$ cat config.mk
export PLATFORM = ihp-sg13g2
export DESIGN_NAME = sha256_block_sequencer
export DESIGN_NICKNAME = d
export VERILOG_FILES = /design/src/rtl/sha256_block_sequencer.sv
export SDC_FILE = /design/constraint.sdc
export NUM_CORES = 1
export LEC_CHECK = 0
export ABC_AREA = 1
export BUFFER_PORTS_ARGS = -buffer_cell sg13g2_buf_2
export CORE_AREA = 20 20 297 300
export CTS_CLUSTER_SIZE = 8
export DETAILED_ROUTE_END_ITERATION = 7
export DIE_AREA = 0 0 317 320
export PLACE_DENSITY = 0.88
export SETUP_SLACK_MARGIN = 0.05
export SLEW_MARGIN = 20
export SYNTH_ARGS = -nofsm -noshare
export SYNTH_HDL_FRONTEND = slang
export SYNTH_SLANG_ARGS = --single-unit
$ cat constraint.sdc
create_clock -name sha256seq_clock_i -period 3.7 [get_ports sha256seq_clock_i]
set_clock_uncertainty 0.2 [all_clocks]
set_input_delay 0.925 -clock sha256seq_clock_i [delete_from_list [all_inputs] [get_ports sha256seq_clock_i]]
set_output_delay 0.925 -clock sha256seq_clock_i [all_outputs]
set_load 0.03 [all_outputs]
$ cat src/rtl/sha256_block_sequencer.sv
// sha256_block_sequencer: message padding front end for the SHA-256 core.
// Packs 32-bit big-endian words into 512-bit blocks with first/final flags.
module sha256_block_sequencer #(
    parameter int LEN_W = 61
) (
    input  logic         sha256seq_clock_i,
    input  logic         sha256seq_reset_ni,
    input  logic [31:0]  word_i,
    input  logic [2:0]   bytes_i,
    input  logic         last_i,
    input  logic         valid_i,
    output logic         ready_o,
    output logic [511:0] block_o,
    output logic         first_o,
    output logic         final_o,
    output logic         blk_valid_o,
    input  logic         blk_accept_i,
    output logic         busy_o
);
    typedef enum logic [1:0] {S_FILL, S_PAD, S_LEN, S_ISSUE} state_t;

    state_t           r_state, w_state_n;
    state_t           r_ret, w_ret_n;
    logic [31:0]      r_buf [16];
    logic [3:0]       r_widx, w_widx_n;
    logic [LEN_W-1:0] r_count, w_count_n;
    logic             r_first, w_first_n;
    logic             r_pend, w_pend_n;
    logic             r_fin, w_fin_n;
    logic             r_busy, w_busy_n;
    logic             r_ready, r_blk_valid, r_first_o, r_final_o;
    logic             w_acc, w_take, w_we, w_len, w_clr;
    logic [31:0]      w_wd, w_mask, w_mark;
    logic [2:0]       w_nb;
    logic [63:0]      w_bits;

    assign w_acc  = valid_i & r_ready;
    assign w_take = r_blk_valid & blk_accept_i;
    assign w_nb   = (bytes_i > 3'd4) ? 3'd4 : bytes_i;
    assign w_bits = 64'({r_count, 3'b000});

    // Keep the valid leading bytes; the marker lands right after them.
    always_comb begin
        w_mask = 32'hFFFF_FFFF;
        w_mark = 32'h0;
        unique case (w_nb)
            3'd0:    begin w_mask = 32'h0000_0000; w_mark = 32'h8000_0000; end
            3'd1:    begin w_mask = 32'hFF00_0000; w_mark = 32'h0080_0000; end
            3'd2:    begin w_mask = 32'hFFFF_0000; w_mark = 32'h0000_8000; end
            3'd3:    begin w_mask = 32'hFFFF_FF00; w_mark = 32'h0000_0080; end
            default: begin w_mask = 32'hFFFF_FFFF; w_mark = 32'h0; end
        endcase
    end

    always_comb begin
        w_state_n = r_state;
        w_ret_n   = r_ret;
        w_widx_n  = r_widx;
        w_count_n = r_count;
        w_first_n = r_first;
        w_pend_n  = r_pend;
        w_fin_n   = r_fin;
        w_busy_n  = r_busy;
        w_we      = 1'b0;
        w_len     = 1'b0;
        w_clr     = 1'b0;
        w_wd      = 32'h0;
        unique case (r_state)
            S_FILL: begin
                if (w_acc) begin
                    w_we      = 1'b1;
                    w_wd      = (word_i & w_mask) | (last_i ? w_mark : 32'h0);
                    w_widx_n  = r_widx + 4'd1;
                    w_count_n = r_count + LEN_W'(w_nb);
                    w_busy_n  = 1'b1;
                    w_fin_n   = 1'b0;
                    w_pend_n  = last_i && (w_nb == 3'd4);
                    if (r_widx == 4'd15) begin
                        w_state_n = S_ISSUE;
                        w_ret_n   = last_i ? S_PAD : S_FILL;
                    end else if (last_i) begin
                        w_state_n = S_PAD;
                    end
                end
            end
            S_PAD: begin
                if (r_widx == 4'd14 && !r_pend) begin
                    w_state_n = S_LEN;
                end else begin
                    w_we     = 1'b1;
                    w_wd     = r_pend ? 32'h8000_0000 : 32'h0;
                    w_pend_n = 1'b0;
                    w_widx_n = r_widx + 4'd1;
                    if (r_widx == 4'd15) begin
                        w_state_n = S_ISSUE;
                        w_ret_n   = S_PAD;
                    end
                end
            end
            S_LEN: begin
                w_len     = 1'b1;
                w_fin_n   = 1'b1;
                w_state_n = S_ISSUE;
            end
            S_ISSUE: begin
                if (w_take) begin
                    w_clr     = 1'b1;
                    w_widx_n  = 4'd0;
                    w_first_n = 1'b0;
                    if (r_fin) begin
                        w_state_n = S_FILL;
                        w_count_n = '0;
                        w_first_n = 1'b1;
                        w_busy_n  = 1'b0;
                    end else begin
                        w_state_n = r_ret;
                    end
                end
            end
            default: w_state_n = S_FILL;
        endcase
    end

    always_ff @(posedge sha256seq_clock_i or negedge sha256seq_reset_ni) begin
        if (!sha256seq_reset_ni) begin
            r_state     <= S_FILL;
            r_ret       <= S_FILL;
            r_widx      <= 4'd0;
            r_count     <= '0;
            r_first     <= 1'b1;
            r_pend      <= 1'b0;
            r_fin       <= 1'b0;
            r_busy      <= 1'b0;
            r_ready     <= 1'b0;
            r_blk_valid <= 1'b0;
            r_first_o   <= 1'b0;
            r_final_o   <= 1'b0;
        end else begin
            r_state     <= w_state_n;
            r_ret       <= w_ret_n;
            r_widx      <= w_widx_n;
            r_count     <= w_count_n;
            r_first     <= w_first_n;
            r_pend      <= w_pend_n;
            r_fin       <= w_fin_n;
            r_busy      <= w_busy_n;
            // One idle FILL cycle after an issue before words are taken again.
            r_ready     <= (r_state == S_FILL) && (w_state_n == S_FILL);
            r_blk_valid <= (w_state_n == S_ISSUE);
            r_first_o   <= (w_state_n == S_ISSUE) && w_first_n;
            r_final_o   <= (w_state_n == S_ISSUE) && w_fin_n;
        end
    end

    always_ff @(posedge sha256seq_clock_i or negedge sha256seq_reset_ni) begin
        if (!sha256seq_reset_ni) begin
            for (int i = 0; i < 16; i++) r_buf[i] <= 32'h0;
        end else if (w_clr) begin
            for (int i = 0; i < 16; i++) r_buf[i] <= 32'h0;
        end else if (w_len) begin
            r_buf[14] <= w_bits[63:32];
            r_buf[15] <= w_bits[31:0];
        end else if (w_we) begin
            r_buf[r_widx] <= w_wd;
        end
    end

    for (genvar k = 0; k < 16; k++) begin : g_blk
        assign block_o[32*k +: 32] = r_buf[k];
    end

    assign ready_o     = r_ready;
    assign blk_valid_o = r_blk_valid;
    assign first_o     = r_first_o;
    assign final_o     = r_final_o;
    assign busy_o      = r_busy;
endmodule

### Yosys cells after proc, flatten, opt, wreduce, memory -nomap -nowiden

Cells that the tools add are included.
W data, S select, Z words.

| cells by class | value |
|---|---|
| add/subtract/negate cells | 2 |
| order comparisons | 3 |
| equality and inequality tests | 17 |
| mux-type cells | 55 |
| bitwise logic cells | 5 |
| reduce and logical (&&, ||, !) cells | 20 |

Operators by type and width:

| cell | count |
|---|---|
| $mux W512 | 2 |
| $bwmux W512 | 1 |
| $mux W448 | 1 |
| $pmux W32 S4 | 2 |
| $mux W61 | 3 |
| $mux W32 | 5 |
| $demux W32 S4 | 1 |
| $pmux W61 S2 | 1 |
| $mux W64 | 1 |
| $pmux W32 S2 | 1 |
| $add A61 B3 Y61 | 1 |
| $and A32 B32 Y32 | 1 |
| $or A32 B32 Y32 | 1 |
| $mux W2 | 11 |
| $mux W1 | 15 |
| $mux W4 | 3 |
| $ne A2 B2 Y1 const B | 6 |
| $pmux W4 S3 | 1 |
| $eq A4 B4 Y1 const B | 2 |
| $pmux W1 S2 | 4 |
| $pmux W2 S4 | 1 |
| $reduce_and A4 Y1 | 2 |
| $eq A2 B2 Y1 const B | 3 |
| $eq A3 B2 Y1 const B | 2 |
| 21 further kinds | 31 |

| word-level totals | value |
|---|---|
| register bits after elaboration | 589 |
| input bits | 40 |
| output and inout bits | 517 |
| word-level logic and storage cells | 130 |

### Logic depth before layout (Yosys ltp)

Gate-level depths: netlist of run 1.

| depth | value |
|---|---|
| depth after elaboration | 12 |
| depth in mapped cells | 19 |
| gate-level depth less buffers | 17 |

### Least setup slack after synthesis of run 1

Ideal clock, no wire load.

| path | value |
|---|---|
| path type | input -> register |
| start | in bytes_i[2] |
| end | reg r_count[40] |
| library setup time | 0.130 ns |
| data arrival time | 2.249 ns |
| required time | 3.370 ns |
| path slack | 1.121 ns |
| stages | 16 |
| cells stage by stage | buf_16 inv_8 nand3_1 o21ai_1 nand2_2 nand2_2 nand4_1 buf_4 nor3_2 nand3_1 buf_4 nor3_2 buf_8 nand2b_1 nand2_1 o21ai_1 |

| on the way | value |
|---|---|
| word-level cells in the longest chain between the ends | 5 |

RTL lines:

| element | line | RTL |
|---|---|---|
| start, declared | 9 | `input logic [2:0] bytes_i,` |
| $gt A3 B3 Y1 | 39 | `assign w_nb = (bytes_i > 3'd4) ? 3'd4 : bytes_i;` |
| $mux W3 * | 39 |  |
| $add A61 B3 Y61 * | 74 | `w_count_n = r_count + LEN_W'(w_nb);` |
| $mux W61 * | 70 | `if (w_acc) begin` |
| $pmux W61 S2 * | 68 | `unique case (r_state)` |
| end signal, assigned | 142 | `r_count <= w_count_n;` |
| end, declared | 26 | `logic [LEN_W-1:0] r_count, w_count_n;` |

Mark *: on every way between the ends. The rest lies on a longest branch, timed or not. The select of a mux whose other input is x is not followed.
A chain may end at the register's enable or synchronous reset.

### Worst setup path after layout of run 1

| path | value |
|---|---|
| start | in bytes_i[2] |
| end | reg r_count[60] |

Same word-level chain as after synthesis.

==> flow_summary_export.csv, run 1 <==
group,metric,value,unit
pwr,internal_power,15100,uW
clocking,cts_tree,"done",
pwr,power_density,374,nW/um^2
clocking,cts_setup_buffers,0,
clocking,cts_buffers,91,
clocking,clk_latency,0.41,ns
route,top_layer,"Metal5",
synth,ys_types,32,
route,wl_metal2,61.8,mm
synth,syn_area,44800,um^2
placed_design,io_buffers,556,
sta,hold-worst-slack,0.0846,ns
sta,drv_fanout,1,
placed_design,place_congestion,0.639,
sta,fin_ws,0.755,ns
sta,tightestPinTransition,0.639,ns
sta,slew_violations,0,
pwr,pwr-share-clk,28.1,%
route,wl_metal3,56.9,mm
finish,layout.cells.most_common,"nand2_1",
floorplanning,start_util,58.8,%
pwr,ir_drop,9.84,mV
worst_setup_path,endpoint_kind,"flip-flop",
finish,areaGrowthSynthToFinish,21.9,%
worst_setup_path,path_class,"in -> reg",
worst_setup_path,crit_path_max_incr_delay,0.29,ns
placed_design,place_ws,0.427,ns
finish,layout-drive-gt1-share,21.3,%
worst_setup_path,cp_cell_sequence,"buf_2 -> buf_1 -> xor2_1 -> nand2_2 -> nand2_2 -> nand4_1 -> nor3_2 -> nand3_1 -> nor3_2 -> buf_1 -> nand3_1 -> nand2b_1 -> nor2b_1",
synth,avgSynthCellArea,17.4,um^2
worst_setup_path,cp_top_family,"simple AND/OR/NAND/NOR gates",
pwr,swShare,26.1,%
floorplanning,dieWidth,317,um
worst_setup_path,cp_max_fo,8,
pwr,combPwrFrac,18.6,%
finish,n_antenna_cell,0,
pwr,p_seq_share,53.3,%
clocking,path_clk_slew,0.02,ns
sta,setup-violations-final,0,
global_routing,grt_use_total,16.5,%
sta,hold_violations,0,
pwr,p_switching,5350,uW
route,wl_metal4,13.4,mm
flow_run,cap_violations,0,
route,drt_first_pass_iters,5,
route,via_per_inst,7.07,
worst_setup_path,slowest_stage,"nand3_1",
global_routing,grt_pass1_vias,21900,
route,wire_per_inst,40.1,um
route,postRouteAntennaNets,0,
finish,fill_cells,3008,
worst_setup_path,arrival,3.03,ns
min_path,hp-class,"reg -> reg",
clocking,cts.sinks,588,
clocking,cts_max_level,4,
floorplanning,die_area,101000,um^2
sta,tns,0,ns
synth,synthCells,2572,
global_routing,overflow,0,
clocking,cts-root-buf,"buf_8",
status,violations,"max-fanout violations",
placed_design,dp_hpwl,99.3,mm
sta,max_slew_margin,74.5,%
floorplanning,tap_cells,0,
worst_setup_path,crit_path_start_kind,"input pin",
synth,ys_seq_area_share,64.2,%
global_routing,grt_first_pass_wirelength,190,mm
floorplanning,core-area,76300,um^2
sta,rsz0062_at_grt,"no",
route,drt_iter0_markers,2287,
route,drt_wl_total,133,mm
global_routing,antenna_found_initial,0,
route,vias,23500,
pwr,p_leak,1.82,uW
finish,layout_common_cells,"nand2_1, dfrbpq_1, buf_2, o21ai_1, buf_1",
floorplanning,die_y,320,um
clocking,cts_buffer_depth,3,
clocking,holdBufCountCts,0,
floorplanning,pin_count,557,
clocking,cts_resized,0,
synth,syn-num-nets,2612,
synth,synth_warnings,1,
synth,ys_ff_latch,588,
worst_setup_path,crit_required,3.79,ns
global_routing,grt_max_degree,17,
finish,nNetsFinal,3357,
sta,fmax,0.340,GHz
status,status,"finished, violations left",
sta,final_min_period_over_clock_period,79.6,%
route,drc,0,
worst_setup_path,worst-path-buf-inv,3,
floorplanning,num_rows,73,
sta,period_minus_slack,2.95,ns
## worst paths after layout
path | depth (start not counted) | slack, ns | start | endpoint
worst min register to register | 2 | 0.08 | block_o[12] | block_o[12]
max in group asynchronous | 5 | 1.72 | sha256seq_reset_ni | block_o[282]
worst max-delay path | 13 | 0.75 | bytes_i[2] | r_count[60]
min in group asynchronous | 2 | 0.71 | sha256seq_reset_ni | block_o[45]
worst max register to register | 11 | 1.03 | r_widx[0] | block_o[445]
worst min-delay path | 2 | 0.08 | block_o[12] | block_o[12]
## synthesized netlist by cell type
cell type,count,share of area (%)
a21o_1,4,0.11
a21oi_1,42,0.85
a221oi_1,1,0.032
a22oi_1,62,1.5
and2_1,2,0.040
and3_1,4,0.11
buf_1,150,2.4
buf_16,1,0.10
buf_2,29,0.59
buf_4,31,1.0
buf_8,1,0.053
dfrbpq_1,588,64
inv_1,232,2.8
inv_2,15,0.24
inv_4,1,0.024
inv_8,1,0.040
nand2_1,665,11
nand2_2,8,0.19
nand2b_1,5,0.10
nand3_1,46,0.93
nand3b_1,1,0.028
nand4_1,15,0.36
nor2_1,76,1.2
nor2_2,8,0.19
nor2b_1,35,0.71
nor2b_2,4,0.11
nor3_1,41,0.83
nor3_2,6,0.22
nor4_1,5,0.12
nor4_2,1,0.049
o21ai_1,491,9.9
xor2_1,1,0.032
## metal layers
layer   vias to the layer above  track usage, %
Metal3                     1764            25.1
Metal4                      109            1.80
Metal1                    10300               -
Metal2                    11400            41.0
Metal5                        -          0.0834
## sequential cells by signal, summed over array words and instances (netlist names)
signal and flops:
r_fin 1, r_first 1, r_count 61, blk_valid_o 1, busy_o 1, r_ret 1
ready_o 1, r_state 2, r_pend 1, first_o 1, r_widx 4, final_o 1
block_o 512
## final cells by class
cell class	instances	area [um^2]	share of cell area (%)
clock buffers	97	4380	8.01
clock inverters	1	10.9	0.0199
inverters	249	1400	2.56
multi-input cells	1523	12800	23.3
flip-flops and latches	588	28800	52.7
repair buffers	864	7310	13.4
## stage by stage
step                      total power [uW]  util [%]  instance area, um^2  std cells
final                                20500      71.7                54700       3322
after global routing                 20900      71.7                54700       3322
after CTS                            20300      71.7                54700       3322
after detailed placement             14600      65.9                50300       3224
after global placement               14400      65.9                50300       3224
after floorplan                      12900         -                44800       2572
## worst register-to-register path: stages (launching register included)
cell,delay (ns)
dfrbpq_1,0.20
inv_1,0.07
nor2_1,0.07
inv_1,0.09
nor2_1,0.37
inv_1,0.33
a21oi_1,0.48
inv_2,0.23
buf_1,0.20
buf_1,0.17
nand2_1,0.06
o21ai_1,0.05
## power groups by stage
| stage | Sequential, uW | Clock [uW] | Combinational, uW |
|---|---|---|---|
| 2_1_floorplan | 11600 | 0 | 1310 |
| 3_3_place_gp | 10900 | 0 | 3540 |
| 3_5_place_dp | 10900 | 0 | 3670 |
| 4_1_cts | 10900 | 5710 | 3760 |
| 5_1_grt | 11000 | 5920 | 4030 |
| 6_report | 10900 | 5750 | 3800 |
## cells by family after synthesis
family,Yosys count,share of synthesized area [%]
buf+inv,461,7.30
xor+xnor,1,0.0324
simple gates,922,16.0
flops,588,64.2
compound gates,600,12.4
(Power assumes the default switching activity.)
==> run 2: changes to the inputs <==
- ABC_AREA: 1 -> 0
- CORE_AREA: 20 20 297 300 -> 20 20 309 312
- DIE_AREA: 0 0 317 320 -> 0 0 329 332
- PLACE_DENSITY: 0.88 -> 0.83
- clock period: 3.7 -> 2.8 ns (I/O delays scaled with it)
==> run 2 against run 1 <==
The flow still finishes with violations (max-fanout violations); first-iteration DRC count down 13%; worst setup slack worse by 0.28 ns; sequential cell count unchanged; cell area up 0.13%; critical path type unchanged; critical endpoint is now block_o[497]; largest cell class unchanged.
==> flow_summary_export.csv, run 2 <==
group,metric,value,unit
status,status,"finished, violations left",
status,violations,"max-fanout violations",
route,drt_first_pass_iters,5,
finish,layout.cells.most_common,"buf_2",
route,drt_wl_total,130,mm
floorplanning,pin_count,557,
clocking,path_clk_slew,0.02,ns
pwr,p_seq_share,52.9,%
worst_setup_path,cp_max_fo,8,
clocking,cts_buffer_depth,3,
route,vias,22200,
worst_setup_path,crit_path_start_kind,"input pin",
sta,final_min_period_over_clock_period,82.9,%
placed_design,io_buffers,556,
synth,synth_area_leaders,"dfrbpq_1, o21ai_1, nand2_1",
synth,yosysMostFrequentCell,"dfrbpq_1",
pwr,combPwrFrac,18.0,%
route,drt_iter0_markers,1995,
pwr,p_switching,6590,uW
finish,areaGrowthSynthToFinish,20.7,%
synth,yosys.area.top_type_share,63.5,%
sta,hold_violations,0,
route,drc,0,
floorplanning,tap_cells,0,
clocking,cts_tree,"done",
global_routing,grt_pass1_vias,21200,
global_routing,overflow,0,
pwr,pwr-share-clk,29.1,%
worst_setup_path,path_class,"in -> reg",
synth,synth_warnings,1,
worst_setup_path,crit_required,2.80,ns
pwr,ir_drop,6.94,mV
floorplanning,die_area,109000,um^2
global_routing,grt_use_total,14.9,%
min_path,hp-class,"reg -> reg",
synth,ys_seq_area_share,63.5,%
floorplanning,num_rows,76,
clocking,cts.sinks,588,
sta,tightestPinTransition,0.896,ns
sta,rsz0062_at_grt,"no",
pwr,internal_power,19500,uW
worst_setup_path,arrival,2.32,ns
route,postRouteAntennaNets,0,
pwr,power,26100,uW
global_routing,grt_first_pass_wirelength,184,mm
synth,ys_types,34,
finish,largest_register_ffs,512,
placed_design,place_congestion,0.576,
route,wire_per_inst,41.1,um
sta,period_minus_slack,2.32,ns
pwr,swShare,25.3,%
sta,tns,0,ns
clocking,holdBufCountCts,0,
sta,fmax,0.431,GHz
sta,slew_violations,0,
sta,drv_fanout,1,
synth,ys.flop_type,"dfrbpq_1",
sta,max_slew_margin,64.3,%
synth,synthTopCellsByCount,"dfrbpq_1, nand2_1, o21ai_1, buf_1, nor2_1",
worst_setup_path,cp-startpoint,"bytes_i[2]",
finish,nNetsFinal,3206,
worst_setup_path,endpoint_kind,"flip-flop",
clocking,cts_resized,0,
clocking,cts_setup_buffers,0,
synth,syn_area,45300,um^2
min_path,hold_start,"block_o[80]",
clocking,cts-root-buf,"buf_16",
synth,yosys.area.top_type,"dfrbpq_1",
global_routing,grt_max_degree,17,
pwr,p_leak,2.22,uW
finish,layout_common_cells,"buf_2, dfrbpq_1, nand2_1, o21ai_1, buf_1",
route,via_per_inst,6.99,
flow_run,cap_violations,0,
global_routing,antenna_found_initial,0,
floorplanning,die_y,332,um
synth,ys_ff_latch,588,
floorplanning,core-area,82900,um^2
pwr,power_density,476,nW/um^2
clocking,clk_latency,0.32,ns
clocking,cts_buffers,91,
sta,setup-violations-final,0,
floorplanning,start_util,54.7,%
synth,synthCells,2398,
synth,avgSynthCellArea,18.9,um^2
clocking,cts_max_level,4,
finish,n_antenna_cell,0,
placed_design,dp_hpwl,101,mm
floorplanning,dieWidth,329,um
finish,layout-drive-gt1-share,23.2,%
synth,syn-num-nets,2438,
worst_setup_path,r2r_start,"r_widx[2]",
run 2: cell families after synthesis:
group                  Yosys count  share of synthesized area (%)
AND/OR/NAND/NOR                799                           14.0
AO/OA/AOI/OAI                  602                           12.8
flip-flops                     588                           63.5
buffers and inverters          360                           8.13
XOR/XNOR                        45                           1.44
multiplexers                     4                          0.160
run 2: routing by layer:
metal / GRT usage [%] / wire [um] / up-vias
Metal5: 0.0220 / 601 / -
Metal4: 0.797 / 9080 / 59
Metal3: 23.5 / 58000 / 1326
Metal2: 36.7 / 62800 / 10800
Metal1: - / - / 9951
run 2: power groups by stage:
| stage | clock (uW) | combinational [uW] | sequential [uW] |
|---|---|---|---|
| floorplan | 0 | 1950 | 14600 |
| global placement | 0 | 4450 | 13800 |
| detailed placement | 0 | 4580 | 13800 |
| CTS | 7540 | 4640 | 13700 |
| global route | 7810 | 4980 | 13800 |
| finish | 7590 | 4690 | 13800 |
run 2: final cells by class:
type | count | area, um^2
clock buffer | 97 | 4400
timing repair buffer | 966 | 8300
clock inverter | 1 | 10.9
sequential | 588 | 28800
inverter | 69 | 376
fill | 3603 | 28100
multi-input combinational | 1450 | 12900
run 2: worst max-delay path, stage by stage:
cell and delay (ns):
buf_2 0.08, buf_1 0.16, nor2_1 0.11, nor2_1 0.34, nand2_1 0.47, o21ai_1 0.31, a21o_1 0.13
run 2: metrics by stage:
stage               worst slack, ns  hold slack (ns)  cell area [um^2]  cells  utilization, %
finish                        0.479           0.0803             54700   3171            66.1
global route                  0.300           0.0939             54700   3171            66.1
CTS                           0.497           0.0824             54700   3171            66.1
detailed placement            0.201           0.0754             50300   3073            60.7
global placement              0.215           0.0711             50300   3073            60.7
floorplan                     0.745           0.0605             45300   2398               -
run 2: final timing paths:
path	cells after the start	endpoint	slack, ns
setup reg to reg	9	block_o[409]	0.50
max in group asynchronous	4	block_o[278]	1.04
hold reg to reg	2	block_o[80]	0.08
setup / recovery	7	block_o[497]	0.48
min in group asynchronous	2	block_o[398]	0.62
hold / removal	2	block_o[80]	0.08
==> run 3: changes to the inputs <==
- clock period: 2.8 -> 2.3 ns (I/O delays scaled with it)
==> run 3 against run 2 <==
The flow still finishes with violations (max-fanout violations); sequential power is 22% higher; first-iteration DRC count is 8.8% higher; routed wire length is 1.2% higher; critical path depth is 3 higher; combinational power is 24% higher; sequential cell count stayed put; clock power is 22% higher; hold slack hardly changed; cell count is 1.1% higher; via count is 1.2% higher; worst setup slack worse by 0.30 ns; utilization is 0.62 points higher; critical path type is now reg -> reg.
==> flow_summary_export.csv, run 3 (synthesis results as in run 2) <==
group,metric,value,unit
worst_setup_path,cp_max_fo,8,
placed_design,place_ws,0.0401,ns
route,wire_per_inst,41.2,um
route,drt_iter0_markers,2171,
finish,largest_register_ffs,512,
min_path,hp-class,"reg -> reg",
sta,slew_violations,0,
clocking,cts.sinks,588,
floorplanning,die_y,332,um
clocking,holdBufCountCts,0,
status,violations,"max-fanout violations",
worst_setup_path,path_class,"reg -> reg",
worst_setup_path,crit_required,2.29,ns
sta,rsz0062_at_grt,"no",
clocking,cts_tree,"done",
finish,finish.instance_area,55300,um^2
clocking,cts_buffer_depth,3,
route,drt_first_pass_iters,5,
worst_setup_path,endpoint_kind,"flip-flop",
floorplanning,core-area,82900,um^2
flow_run,cap_violations,0,
min_path,whs_path_depth,2,
pwr,p_leak,2.20,uW
sta,hold_violations,0,
sta,fmax,0.472,GHz
placed_design,io_buffers,556,
placed_design,dp_hpwl,101,mm
floorplanning,pin_count,557,
clocking,cts-root-buf,"buf_16",
route,vias,22400,
sta,fin_ws,0.181,ns
global_routing,grt_use_total,15.0,%
clocking,clk_latency,0.33,ns
clocking,cts_resized,0,
finish,layout_common_cells,"buf_2, dfrbpq_1, nand2_1, o21ai_1, buf_1",
placed_design,placed_area,50800,um^2
sta,period_minus_slack,2.12,ns
global_routing,antenna_found_initial,0,
finish,n_antenna_cell,0,
finish,layout.cells.most_common,"buf_2",
finish,areaGrowthSynthToFinish,21.9,%
route,drc,0,
floorplanning,die_area,109000,um^2
worst_setup_path,r2r_slack,0.18,ns
sta,max_slew_margin,81.7,%
pwr,ir_drop,11.6,mV
sta,setup-violations-final,0,
pwr,power_density,576,nW/um^2
sta,tightestPinTransition,0.458,ns
floorplanning,start_util,54.7,%
clocking,cts_buffers,91,
global_routing,grt_pass1_vias,21200,
finish,layout-drive-gt1-share,24.1,%
route,postRouteAntennaNets,0,
route,drt_wl_total,132,mm
status,status,"finished, violations left",
finish,fin_util,66.7,%
clocking,cts_max_level,4,
worst_setup_path,crit_path_start_kind,"flip-flop",
route,via_per_inst,6.99,
global_routing,overflow,0,
clocking,path_clk_slew,0.02,ns
clocking,cts_setup_buffers,0,
global_routing,grt_max_degree,17,
global_routing,grt_first_pass_wirelength,185,mm
finish,nNetsFinal,3242,
worst_setup_path,arrival,2.11,ns
sta,final_min_period_over_clock_period,92.1,%
floorplanning,tap_cells,0,
worst_setup_path,rr_worst_depth,10,
floorplanning,num_rows,76,
placed_design,place_congestion,0.578,
sta,drv_fanout,1,
sta,tns,0,ns
floorplanning,dieWidth,329,um
[run 3: through the flow]
step	total power [uW]	instances	hold slack (ns)
after floorplan	20200	2398	0.0605
after global placement	22200	3106	0.0711
after detailed placement	22400	3106	0.0750
after CTS	31600	3204	0.0823
after global routing	32600	3207	0.0885
final	31800	3207	0.0804
[run 3: path summary, 6_finish.rpt]
kind | start | to
worst max-delay path | r_widx[2] | block_o[371]
worst min-delay path | block_o[142] | block_o[142]
worst max register to register | r_widx[2] | block_o[371]
worst min register to register | block_o[142] | block_o[142]
max in group asynchronous | sha256seq_reset_ni | block_o[95]
min in group asynchronous | sha256seq_reset_ni | r_count[27]
[run 3: critical path, stage by stage, from the launching register on]
cell,delay (ns)
dfrbpq_1,0.24
nand2_2,0.12
nor3_1,0.21
o21ai_1,0.17
buf_4,0.12
buf_1,0.14
a21oi_1,0.18
buf_4,0.19
buf_1,0.19
nand2_1,0.12
o21ai_1,0.09
[run 3: cell type report]
class	count	area [um^2]
Sequential cell	588	28800
Fill cell	3533	27600
Multi-Input combinational cell	1450	12900
Timing Repair Buffer	1002	8810
Clock buffer	97	4400
Inverter	69	376
Clock inverter	1	10.9
[run 3: power breakdown]
group          total [uW]  internal, uW  switching (uW)
registers           16800         16000             790
logic                5800          1620            4180
clock network        9240          6120            3120
total               31800         23700            8090
[run 3: per-layer routing]
layer | wire length, um | vias up | track usage, %
Metal5 | 1030 | - | 0.216
Metal4 | 9610 | 67 | 1.09
Metal3 | 57300 | 1294 | 23.1
Metal2 | 64000 | 11000 | 37.1
Metal1 | - | 10000 | -
